===== config.mk =====
export PLATFORM = ihp-sg13g2
export DESIGN_NAME = ring_monitor_flat
export DESIGN_NICKNAME = d
export VERILOG_FILES = /design/src/rtl/ring_monitor_pkg.sv /design/src/rtl/ring_monitor_if.sv /design/src/rtl/ring_monitor_onehot_encode.sv /design/src/rtl/ring_monitor.sv /design/src/flat_wrapper.sv
export SDC_FILE = /design/constraint.sdc
export NUM_CORES = 1
export LEC_CHECK = 0
export ABC_AREA = 1
export ABC_CLOCK_PERIOD_IN_PS = 2720
export BUFFER_PORTS_ARGS = -buffer_cell sg13g2_buf_2
export CAP_MARGIN = 40
export CORE_MARGIN = 22
export CORE_UTILIZATION = 25
export CTS_CLUSTER_SIZE = 4
export DETAILED_ROUTE_END_ITERATION = 6
export HOLD_SLACK_MARGIN = 0.1
export MAX_ROUTING_LAYER = Metal4
export PLACE_DENSITY = 0.4
export SYNTH_ARGS = -nofsm -noshare
export SYNTH_HDL_FRONTEND = slang
export SYNTH_SLANG_ARGS = --single-unit

===== constraint.sdc =====
create_clock -name CLK -period 2.72 [get_ports CLK]
set_input_delay 0.272 -clock CLK [delete_from_list [all_inputs] [get_ports CLK]]
set_output_delay 0.272 -clock CLK [all_outputs]
set_load 0.005 [all_outputs]

===== src/rtl/ring_monitor_pkg.sv =====
// rtl/ring_monitor_pkg.sv - shared types and helpers for the ring monitor
package ring_pkg;

  typedef enum logic {SEARCH = 1'b0, LOCKED = 1'b1} state_e;

  localparam int DEF_WIDTH = 8;

  function automatic int clog2(input int v);
    int r;
    r = 0;
    for (int k = 0; k < 32; k++) begin
      if ((1 << r) < v) r = r + 1;
    end
    return r;
  endfunction

  // Rotate toward the MSB within the low w bits; x must already fit in w bits.
  function automatic logic [63:0] rotl(input logic [63:0] x, input int w);
    logic [63:0] m;
    m = (w >= 64) ? '1 : ((64'd1 << w) - 64'd1);
    return ((x << 1) | (x >> (w - 1))) & m;
  endfunction

  function automatic logic is_onehot(input logic [63:0] x);
    return (x != 64'd0) && ((x & (x - 64'd1)) == 64'd0);
  endfunction

endpackage


===== src/rtl/ring_monitor_if.sv =====
// rtl/ring_monitor_if.sv - sample input and status outputs of the ring monitor
interface ring_monitor_if #(
  parameter int WIDTH = 8,
  parameter int ERR_W = 8
);
  import ring_pkg::*;
  localparam int PW = clog2(WIDTH);

  logic             CE;
  logic [WIDTH-1:0] I;
  logic [PW-1:0]    phase;
  logic             locked;
  logic             error;
  logic [ERR_W-1:0] err_count;

  modport master (output CE, I, input phase, locked, error, err_count);
  modport slave  (input CE, I, output phase, locked, error, err_count);
endinterface


===== src/rtl/ring_monitor_onehot_encode.sv =====
// rtl/ring_monitor_onehot_encode.sv - one-hot to bit-index encoder with validity flag
module onehot_encode
  import ring_pkg::*;
#(
  parameter int WIDTH = 8,
  parameter int PW    = 3
) (
  input  logic [WIDTH-1:0] data_i,
  output logic [PW-1:0]    idx_o,
  output logic             valid_o
);

  always_comb begin
    idx_o = '0;
    for (int b = 0; b < WIDTH; b++) begin
      if (data_i[b]) idx_o = PW'(b);
    end
  end

  assign valid_o = is_onehot(64'(data_i));

endmodule


===== src/rtl/ring_monitor.sv =====
// rtl/ring_monitor.sv - checks a rotating one-hot ring word, tracks phase, lock and lock losses
module ring_monitor
  import ring_pkg::*;
#(
  parameter int WIDTH      = DEF_WIDTH,
  parameter int LOCK_COUNT = 4,
  parameter int ERR_W      = 8
) (
  input  logic             CLK,
  input  logic             RESET,
  ring_monitor_if.slave    bus
);

  localparam int PW = clog2(WIDTH);

  state_e           state_q, state_d;
  logic [3:0]       run_q, run_d;
  logic [WIDTH-1:0] prev_q, prev_d;
  logic             pv_q, pv_d;
  logic [PW-1:0]    phase_q, phase_d;
  logic             error_q, error_d;
  logic [ERR_W-1:0] errc_q, errc_d;

  logic [PW-1:0]    enc_idx;
  logic             onehot;
  logic             match;
  logic [4:0]       run_inc;

  onehot_encode #(.WIDTH(WIDTH), .PW(PW)) u_enc (
    .data_i  (bus.I),
    .idx_o   (enc_idx),
    .valid_o (onehot)
  );

  assign match   = pv_q && onehot && (64'(bus.I) == rotl(64'(prev_q), WIDTH));
  assign run_inc = 5'(run_q) + 5'd1;

  always_ff @(posedge CLK) begin
    if (RESET) begin
      state_q <= SEARCH;
      run_q   <= '0;
      prev_q  <= '0;
      pv_q    <= 1'b0;
      phase_q <= '0;
      error_q <= 1'b0;
      errc_q  <= '0;
    end else begin
      state_q <= state_d;
      run_q   <= run_d;
      prev_q  <= prev_d;
      pv_q    <= pv_d;
      phase_q <= phase_d;
      error_q <= error_d;
      errc_q  <= errc_d;
    end
  end

  always_comb begin
    state_d = state_q;
    run_d   = run_q;
    prev_d  = prev_q;
    pv_d    = pv_q;
    phase_d = phase_q;
    error_d = 1'b0;
    errc_d  = errc_q;
    if (bus.CE) begin
      prev_d = bus.I;
      pv_d   = onehot;
      if (onehot) phase_d = enc_idx;
      case (state_q)
        SEARCH: begin
          // A failed sample restarts the chain; it may itself seed the next match.
          if (!match) begin
            run_d = '0;
          end else if (run_inc == 5'(LOCK_COUNT)) begin
            state_d = LOCKED;
            run_d   = '0;
          end else begin
            run_d = run_inc[3:0];
          end
        end
        LOCKED: begin
          if (!match) begin
            state_d = SEARCH;
            run_d   = '0;
            error_d = 1'b1;
            if (errc_q != '1) errc_d = errc_q + ERR_W'(1);
          end
        end
        default: state_d = SEARCH;
      endcase
    end
  end

  assign bus.phase     = phase_q;
  assign bus.locked    = (state_q == LOCKED);
  assign bus.error     = error_q;
  assign bus.err_count = errc_q;

endmodule

===== src/flat_wrapper.sv =====
// flat-port wrapper written by rule: the top's interface ports become plain ports
module ring_monitor_flat import ring_pkg::*;
#(
  parameter int WIDTH      = DEF_WIDTH,
  parameter int LOCK_COUNT = 4,
  parameter int ERR_W      = 8
)
  (CLK, RESET, bus_CE, bus_I, bus_phase, bus_locked, bus_error, bus_err_count);
  ring_monitor_if #(.WIDTH(WIDTH), .ERR_W(ERR_W)) bus_i ();
  input  logic CLK;
  input  logic RESET;
  input wire logic [$bits(bus_i.CE)-1:0] bus_CE;
  input wire logic [$bits(bus_i.I)-1:0] bus_I;
  output wire logic [$bits(bus_i.phase)-1:0] bus_phase;
  output wire logic [$bits(bus_i.locked)-1:0] bus_locked;
  output wire logic [$bits(bus_i.error)-1:0] bus_error;
  output wire logic [$bits(bus_i.err_count)-1:0] bus_err_count;
  assign bus_i.CE = bus_CE;
  assign bus_i.I = bus_I;
  assign bus_phase = bus_i.phase;
  assign bus_locked = bus_i.locked;
  assign bus_error = bus_i.error;
  assign bus_err_count = bus_i.err_count;
  ring_monitor #(.WIDTH(WIDTH), .LOCK_COUNT(LOCK_COUNT), .ERR_W(ERR_W)) u_core (.CLK(CLK), .RESET(RESET), .bus(bus_i));
endmodule

==> reports/metrics.yaml, run 1 <==
design.core.area_mm2: 0.0106
ir_drop_mv: 2.04
dieArea_mm2: 0.0221
place_hpwl_um: 4220
final_layout_size_suffix_gt1_share_pct: 18.4
cts_tree: "built"
fp-row-count: 27
cp_cell_sequence: "buf_2 > nor2_2 > nand2_2 > o21ai_1 > nor2b_2 > nand2_2 > buf_1 > inv_1 > nand3_1 > a21oi_1"
syn-cell-area_mm2: 0.00274
final_common_cell: "nand2_1"
drt_iter0_markers: 41
status: "complete, no violations"
max_clock_freq_mhz: 791
worstPathArrival_ps: 1350
final.setup.tns_ps: 0
wl_um: 5270
holdCritStartpoint: "RESET"
numCtsBuffers: 5
layout_common_cells: "nand2_1, a21oi_1, dfrbpq_1, tiehi, inv_1"
synth_comb_area_leader: "simple AND/OR/NAND/NOR gates"
cp_slowest_cell: "buf_1"
die_w_um: 149
setup_violations: 0
end_kind: "register"
r2r-start: "u_core.prev_q[0]"
cts-root-buf: "buf_4"
drv_cap: 0
reg2regPathDepth: 8
finalMaxSlewViolations: 0
worstSkewPairLatency_ps: 200
p_per_area_mw_per_mm2: 231
port_buffers: 23
drt-wirelength-per-cell_um: 21.1
place_area_mm2: 0.00312
area_growth_pct: 16.9
start_util_pct: 25.8
synth_seq_cells: 26
place.gp.congestion: 0.579
cts_hold_buf: 0
worst_path_largest_cell_delay_ps: 170
antennaDiodeCount: 0
drc: 0
grt_pass1_vias: 1456
grt_max_degree: 9
nNetsFinal: 261
synthSimpleGateAreaFrac_pct: 28.5
path_clk_slew_ps: 50
crit_buf_inv: 3
drv_fanout: 0
grt.overflow.total: 0
cp_max_fo: 8
path_class: "primary input to register"
grt_pass1_wl_um: 8620
die_h_um: 149
synth_cells: 195
synth_area_leaders: "dfrbpq_1, a21oi_1, nand2_1"
min_period_over_period_pct: 46.5
tightest_slew_ps: 200
syn_area_per_cell_um2: 14.0
groute.usage.overall_pct: 4.95
netlist.area_leader.share_pct: 46.5
io_pins: 24
synth_cell_types: 23
rsz0062_at_grt: "no"
cts_setup_buffers: 0
hold_viol: 0
cts_sinks: 26
fin_util_pct: 30.1
cts.path.max_buffers: 2
synth_mux_area_share_pct: 0
hold_path.class: "primary input to register"
startpoint_type: "primary input"
post_cts_resized: 0
cts_max_level: 2
ant_nets: 0
synth_compound_area_share_pct: 13.6
synthXorXnorAreaFrac_pct: 4.77
crit_start: "bus_I[3]"
p_leak_nw: 469
vias: 1315
yosysTopAreaCell: "dfrbpq_1"
finalInstanceArea_mm2: 0.00320
fin_crit_ps: 1260
antenna_found_initial: 0
slew_headroom_pct: 92.0
vias_per_cell: 5.26
first_pass_iters: 4
ys_seq_area_share_pct: 46.5
worstHoldPathCells: 2
yosys_warnings: 1
crit_family: "simple AND/OR/NAND/NOR gates"
n_tap_cell: 0
path_common_cell: "nand2_2"
path_depth: 10
fin_skew_ps: 4.20
worstPathRequired_ps: 2800
==> synth_stat cells <==
cell type	number
nand2_1	31
a21oi_1	26
dfrbpq_1	26
inv_1	23
nor2_1	21
nand3_1	16
o21ai_1	12
nand2_2	7
nor2_2	5
xor2_1	5
xnor2_1	4
nor2b_2	3
buf_1	2
buf_2	2
nand4_1	2
nor3_1	2
nor3_2	2
a21oi_2	1
a221oi_1	1
buf_4	1
nand2b_1	1
nor2b_1	1
tiehi	1
==> power by group <==
group          total, mW  switching [mW]  internal [mW]
sequential         0.528         0.00338          0.524
clock              0.162          0.0907         0.0705
combinational     0.0494          0.0328         0.0166
==> state kept, by name, summed over array words and instances, names as in the netlist <==
register	count
u_core.bus.locked	1
u_core.pv_q	1
u_core.bus.err_count	8
u_core.prev_q	8
u_core.bus.phase	3
u_core.bus.error	1
u_core.run_q	4
==> cell type report <==
class                      instances  area [um^2]
fill                             742         7430
inverter                          23          125
clock inverter                     2         10.9
multi-input combinational        140         1290
timing repair buffer              28          245
tie                               26          189
sequential                        26         1270
clock buffer                       5         72.6
==> path summary, 6_finish.rpt <==
path | to | slack [ps]
max | u_core.run_q[1] | 1460
min | u_core.run_q[1] | 240
max reg2reg | u_core.run_q[1] | 1470
min reg2reg | u_core.bus.phase[2] | 290
==> per-stage QoR <==
| step | hold slack [ps] | power [mW] | setup WS, ps | instances |
|---|---|---|---|---|
| 6_report | 239 | 0.738 | 1460 | 250 |
| 5_1_grt | 245 | 0.764 | 1270 | 250 |
| 4_1_cts | 236 | 0.745 | 1440 | 250 |
| 3_5_place_dp | 281 | 0.585 | 1240 | 243 |
| 3_3_place_gp | 282 | 0.586 | 1220 | 243 |
| 2_1_floorplan | 273 | 0.566 | 1600 | 220 |
==> worst register-to-register path, stage by stage, from the launching register on <==
cell	delay [ps]
dfrbpq_1	200
xnor2_1	100
nand3_1	130
nor3_2	140
nand2_2	120
buf_1	170
inv_1	100
nand3_1	90
a21oi_1	80
==> metal layers <==
layer,wire (um),vias to the layer above,track usage (%)
Metal5,0,-,-
Metal4,0,0,0
Metal3,2460,0,5.85
Metal2,2810,579,8.72
Metal1,-,736,-
==> cells by family (layout without fill, tap and decap cells) <==
group                     count (synthesis)  in the layout
and+or+nand+nor                          91             91
AOI/OAI and AO/OA                        40             40
other                                     1             26
DFF                                      26             26
xor gates and xnor gates                  9              9
buffers and inverters                    28             58
(Power assumes the default switching activity.)
==> inputs of run 2 (changes only) <==
--- a/config.mk
+++ b/config.mk
@@ -6,7 +6,7 @@
 export NUM_CORES = 1
 export LEC_CHECK = 0
 export ABC_AREA = 1
-export ABC_CLOCK_PERIOD_IN_PS = 2720
+export ABC_CLOCK_PERIOD_IN_PS = 1200
 export BUFFER_PORTS_ARGS = -buffer_cell sg13g2_buf_2
 export CAP_MARGIN = 40
 export CORE_MARGIN = 22
==> constraint.sdc (replaced) <==
create_clock -name CLK -period 1.2 [get_ports CLK]
set_input_delay 0.12 -clock CLK [delete_from_list [all_inputs] [get_ports CLK]]
set_output_delay 0.12 -clock CLK [all_outputs]
set_load 0.005 [all_outputs]
==> reports/metrics.yaml, run 2 (synthesized netlist as in run 1, its figures left out) <==
fin_skew_ps: 7.80  # +3.60 ps
timing.rr.end: "u_core.run_q[0]"
drt-wirelength-per-cell_um: 19.8  # -6.2%
groute.usage.overall_pct: 4.99  # +0.038 points
wl_metal4_um: 51  # +51 um
final.setup.tns_ps: 0  # unchanged
status: "complete, no violations"
rsz0062_at_grt: "yes"
setup_violations: 0  # unchanged
cts_tree: "built"
cts_sinks: 26  # unchanged
p_per_area_mw_per_mm2: 486  # +110%
cts_max_level: 2  # unchanged
antenna_found_initial: 0  # unchanged
io_pins: 24  # unchanged
dieArea_mm2: 0.0221  # unchanged
n_tap_cell: 0  # unchanged
area_growth_pct: 26.9
final_layout_size_suffix_gt1_share_pct: 23.9  # +5.5 points
hold_path.class: "primary input to register"
fin_crit_ps: 1120
grt.overflow.total: 0  # unchanged
grt_pass1_vias: 1402  # -3.7%
place.gp.congestion: 0.581  # +0.26%
die_h_um: 149  # unchanged
min_period_over_period_pct: 93.1
r2r_slack_ps: 80  # -1390 ps
antennaDiodeCount: 0  # unchanged
port_buffers: 23  # unchanged
drv_fanout: 0  # unchanged
fp-row-count: 27  # unchanged
design.core.area_mm2: 0.0106  # unchanged
place_hpwl_um: 4250  # +0.69%
reg2regPathDepth: 9  # +1
ant_nets: 0  # unchanged
path_clk_slew_ps: 50  # about the same
route.metal3.wl_um: 2360  # -4.1%
path_class: "register to register"
first_pass_iters: 4  # unchanged
worstPathRequired_ps: 1290  # -1510 ps
worstPathArrival_ps: 1200  # -150 ps
start_util_pct: 25.8  # unchanged
drt-metal2-wl_um: 3040  # +8.4%
layout_common_cells: "buf_1, a21oi_1, tiehi"
drc: 0  # unchanged
cp_max_fo: 5  # -3
hold_viol: 0  # unchanged
drv_cap: 0  # unchanged
end_kind: "register"
slew_headroom_pct: 92.7  # +0.62 points
grt_pass1_wl_um: 8610  # about the same
cp_cell_sequence: "xnor2_1 > nand3_1 > nor3_2 > nand2_2 > buf_8 > buf_1 > o21ai_1 > nand2_1 > nor2_2"
nNetsFinal: 287  # +10%
p_leak_nw: 452  # -3.6%
cts.path.max_buffers: 2  # unchanged
power_mw: 1.69  # +130%
max_clock_freq_mhz: 895
crit_buf_inv: 2  # -1
fin_util_pct: 32.7  # +2.6 points
tightest_slew_ps: 184  # -15.5 ps
worstSkewPairLatency_ps: 200  # about the same
path_depth: 9  # -1
wl_um: 5460  # +3.6%
cp_slowest_cell: "dfrbpq_2"
crit_end: "u_core.run_q[0]"
crit_family: "simple AND/OR/NAND/NOR gates"
final_common_cell: "buf_1"
vias: 1353  # +2.9%
vias_per_cell: 4.90  # -6.8%
finalMaxSlewViolations: 0  # unchanged
numCtsBuffers: 5  # unchanged
startpoint_type: "register"
die_w_um: 149  # unchanged
crit_start: "u_core.prev_q[6]"
worst_path_largest_cell_delay_ps: 200  # +30 ps
cts-root-buf: "buf_4"
r2r-start: "u_core.prev_q[6]"
n_fill_cell: 744  # +0.27%
grt_max_degree: 9  # unchanged
ir_drop_mv: 2.92  # +43%
drt_iter0_markers: 47  # +15%
run 2: cell count changes in the layout (fill, tap and decap cells not counted), moves of 2 or more:
cell,before,now
nor2_1,21,19
nand2_1,31,24
inv_1,25,23
dfrbpq_2,0,7
dfrbpq_1,26,19
buf_1,5,28
nand2_2,7,14
nor2_2,5,7
run 2: per-layer routing:
layer / share of wire, % / GRT usage (%)
Metal2: 56 / 8.99
Metal3: 43 / 5.74
Metal4: 0.93 / 0
Metal5: 0 / -
run 2: worst reg2reg max path: stages, from the launching register on:
cell and delay [ps]:
dfrbpq_2 200, xnor2_1 90, nand3_1 140, nor3_2 140, nand2_2 80, buf_8 90, buf_1 60, o21ai_1 80
nand2_1 70, nor2_2 50
run 2: worst min-delay path by stage:
stage | from | to | slack [ps] | cells past startpoint
after floorplan | RESET | u_core.bus.err_count[0] | 180 | 1
after global placement | u_core.bus.phase[2] | u_core.bus.phase[2] | 280 | 2
after detailed placement | u_core.bus.phase[2] | u_core.bus.phase[2] | 280 | 2
after CTS | bus_CE | u_core.bus.locked | 120 | 2
after global routing | bus_CE | u_core.bus.locked | 130 | 2
final | bus_I[0] | u_core.prev_q[0] | 120 | 3
run 2: metrics by stage:
stage / cell area, um^2 / hold slack [ps] / setup slack [ps] / cells
after floorplan: 2920 / 176 / 133 / 220
after global placement: 3200 / 280 / 22.8 / 254
after detailed placement: 3200 / 281 / 15.1 / 254
after CTS: 3300 / 116 / 24.2 / 262
after global routing: 3480 / 130 / -21.2 / 276
final: 3480 / 123 / 83.2 / 276
run 2: layout make-up:
type	instances	area [um^2]	share of cell area (%)
Tie cell	26	189	5.43
Inverter	23	132	3.81
Clock buffer	5	72.6	2.09
Clock inverter	2	10.9	0.313
Timing Repair Buffer	54	466	13.4
Multi-Input combinational cell	140	1320	37.9
Sequential cell	26	1290	37.0
run 2: what timing repair did:
item | 4_1_cts | 5_1_grt
endpoints found under the hold margin | 2 | 0
setup endpoints to repair | 0 | 12
resized for setup | 0 | 22
setup buffers | 0 | 14
hold buffers | 1 | 0
run 2: power breakdown:
group	internal, mW	switching, mW	total, mW
Combinational	0.0454	0.0781	0.124
Sequential	1.19	0.00765	1.20
Clock	0.160	0.206	0.366
Total	1.40	0.292	1.69
==> inputs of run 3 (changes only) <==
==> constraint.sdc (replaced) <==
create_clock -name CLK -period 1.2 [get_ports CLK]
set_input_delay 0 -clock CLK [delete_from_list [all_inputs] [get_ports CLK]]
set_output_delay 0 -clock CLK [all_outputs]
set_load 0.005 [all_outputs]
==> reports/metrics.yaml, run 3 (synthesized netlist as in run 1, its figures left out) <==
status: "complete, no violations"
groute.usage.overall_pct: 4.98  # -0.0064 points
worstSkewPairLatency_ps: 200  # about the same
vias: 1411  # +4.3%
path_class: "register to register"
hold_path.class: "primary input to register"
drt_iter0_markers: 69  # +47%
layout_common_cells: "a21oi_1, nand2_1, tiehi"
start_util_pct: 25.8  # unchanged
fp-row-count: 27  # unchanged
cts-root-buf: "buf_4"
power_mw: 1.69  # -0.21%
drt-wirelength-per-cell_um: 19.7  # -0.21%
cts_sinks: 26  # unchanged
route.metal3.wl_um: 2460  # +4.1%
io_pins: 24  # unchanged
hold_viol: 0  # unchanged
drv_fanout: 0  # unchanged
nNetsFinal: 290  # +1.0%
die_h_um: 149  # unchanged
first_pass_iters: 4  # unchanged
numCtsBuffers: 5  # unchanged
grt.overflow.total: 0  # unchanged
antennaDiodeCount: 0  # unchanged
grt.metal2_usage_pct: 8.84  # -0.15 points
finalMaxSlewViolations: 0  # unchanged
port_buffers: 23  # unchanged
min_period_over_period_pct: 94.0  # +0.92 points
slew_headroom_pct: 93.6  # +0.95 points
drc: 0  # unchanged
ir_drop_mv: 3.19  # +9.1%
holdWs_ps: 116  # -7.06 ps
drv_cap: 0  # unchanged
n_tap_cell: 0  # unchanged
grt_max_degree: 9  # unchanged
n_fill_cell: 748  # +0.54%
fin_crit_ps: 1130  # +11.0 ps
p_leak_nw: 448  # -0.96%
busiest_layer: "Metal2"
ant_nets: 0  # unchanged
vias_per_cell: 5.06  # +3.2%
drt-metal2-wl_um: 3040  # about the same
antenna_found_initial: 0  # unchanged
fin_util_pct: 33.4  # +0.70 points
path_clk_slew_ps: 50  # about the same
cts_max_level: 2  # unchanged
grt_pass1_wl_um: 8730  # +1.3%
cts_tree: "built"
p_per_area_mw_per_mm2: 475  # -2.3%
fin_skew_ps: 4.52  # -3.28 ps
setup_violations: 0  # unchanged
grt_pass1_vias: 1511  # +7.8%
worstPathArrival_ps: 1200  # about the same
wl_um: 5510  # +0.88%
dieArea_mm2: 0.0221  # unchanged
end_kind: "register"
cts.path.max_buffers: 2  # unchanged
area_growth_pct: 29.6
final_layout_size_suffix_gt1_share_pct: 21.1  # -2.8 points
tightest_slew_ps: 160  # -23.7 ps
die_w_um: 149  # unchanged
use_metal4_pct: 0  # unchanged
wl_metal4_um: 4  # -92%
startpoint_type: "register"
design.core.area_mm2: 0.0106  # unchanged
place.gp.congestion: 0.581  # about the same
cp_max_fo: 7  # +2
rsz0062_at_grt: "yes"
max_clock_freq_mhz: 887  # -0.98%
place_hpwl_um: 4240  # -0.35%
worstPathRequired_ps: 1270  # -20 ps
grtUsagemetal3_pct: 5.83  # +0.096 points
-- run 3: changes by cell type in the layout (fill, tap and decap cells not counted), sizes merged --
cell,delta
buf,-6
dlygate4sd3,+9
-- run 3: worst paths after layout --
kind                            cells past startpoint               startpoint                       to  slack (ps)
worst max register to register                     10  u_core.bus.err_count[1]  u_core.bus.err_count[1]          70
worst min register to register                      2      u_core.bus.phase[2]      u_core.bus.phase[2]         290
worst min-delay path                                5                 bus_I[7]      u_core.bus.phase[0]         120
worst max-delay path                               10  u_core.bus.err_count[1]  u_core.bus.err_count[1]          70
-- run 3: area by class of cell --
| class | count | area, um^2 | area share (%) |
|---|---|---|---|
| clock buffers | 5 | 72.6 | 2.04 |
| clock inverters | 2 | 10.9 | 0.307 |
| inverters | 23 | 127 | 3.58 |
| multi-input cells | 140 | 1310 | 36.9 |
| flip-flops and latches | 26 | 1280 | 35.9 |
| tie cells | 26 | 189 | 5.31 |
| repair buffers | 57 | 564 | 15.9 |
-- run 3: layer usage --
| metal | vias up | share of wire [%] |
|---|---|---|
| Metal4 | 0 | 0.073 |
| Metal1 | 793 | - |
| Metal3 | 4 | 45 |
| Metal2 | 614 | 55 |
| Metal5 | - | 0 |
-- run 3: report_power, final --
part	total, mW	internal (mW)	switching, mW
Sequential	1.20	1.19	0.00733
Combinational	0.133	0.0571	0.0761
Clock	0.357	0.159	0.197
-- run 3: through the flow --
stage / setup slack (ps) / setup TNS, ps / std cells / instance area, um^2
2_1_floorplan: 133 / 0 / 220 / 2920
3_3_place_gp: 82.1 / 0 / 251 / 3180
3_5_place_dp: 74.4 / 0 / 251 / 3180
4_1_cts: 52.0 / 0 / 268 / 3420
5_1_grt: -35.7 / -143 / 279 / 3550
6_report: 72.1 / 0 / 279 / 3550
-- run 3: critical path, stage by stage (launching register included) --
cell	delay (ps)
dfrbpq_1	200
nand2_2	60
nor2_2	80
nand2_2	60
nor2b_2	80
nand2_2	70
nor2b_2	80
a21oi_2	110
nand2_2	110
nand2_1	70
a21oi_1	70
-- run 3: timing repair --
action / in CTS / in global routing
endpoints found under the setup margin: 0 / 13
resized for setup: 0 / 11
setup buffers: 0 / 12
hold buffers: 10 / 0
hold endpoints to repair: 13 / 0
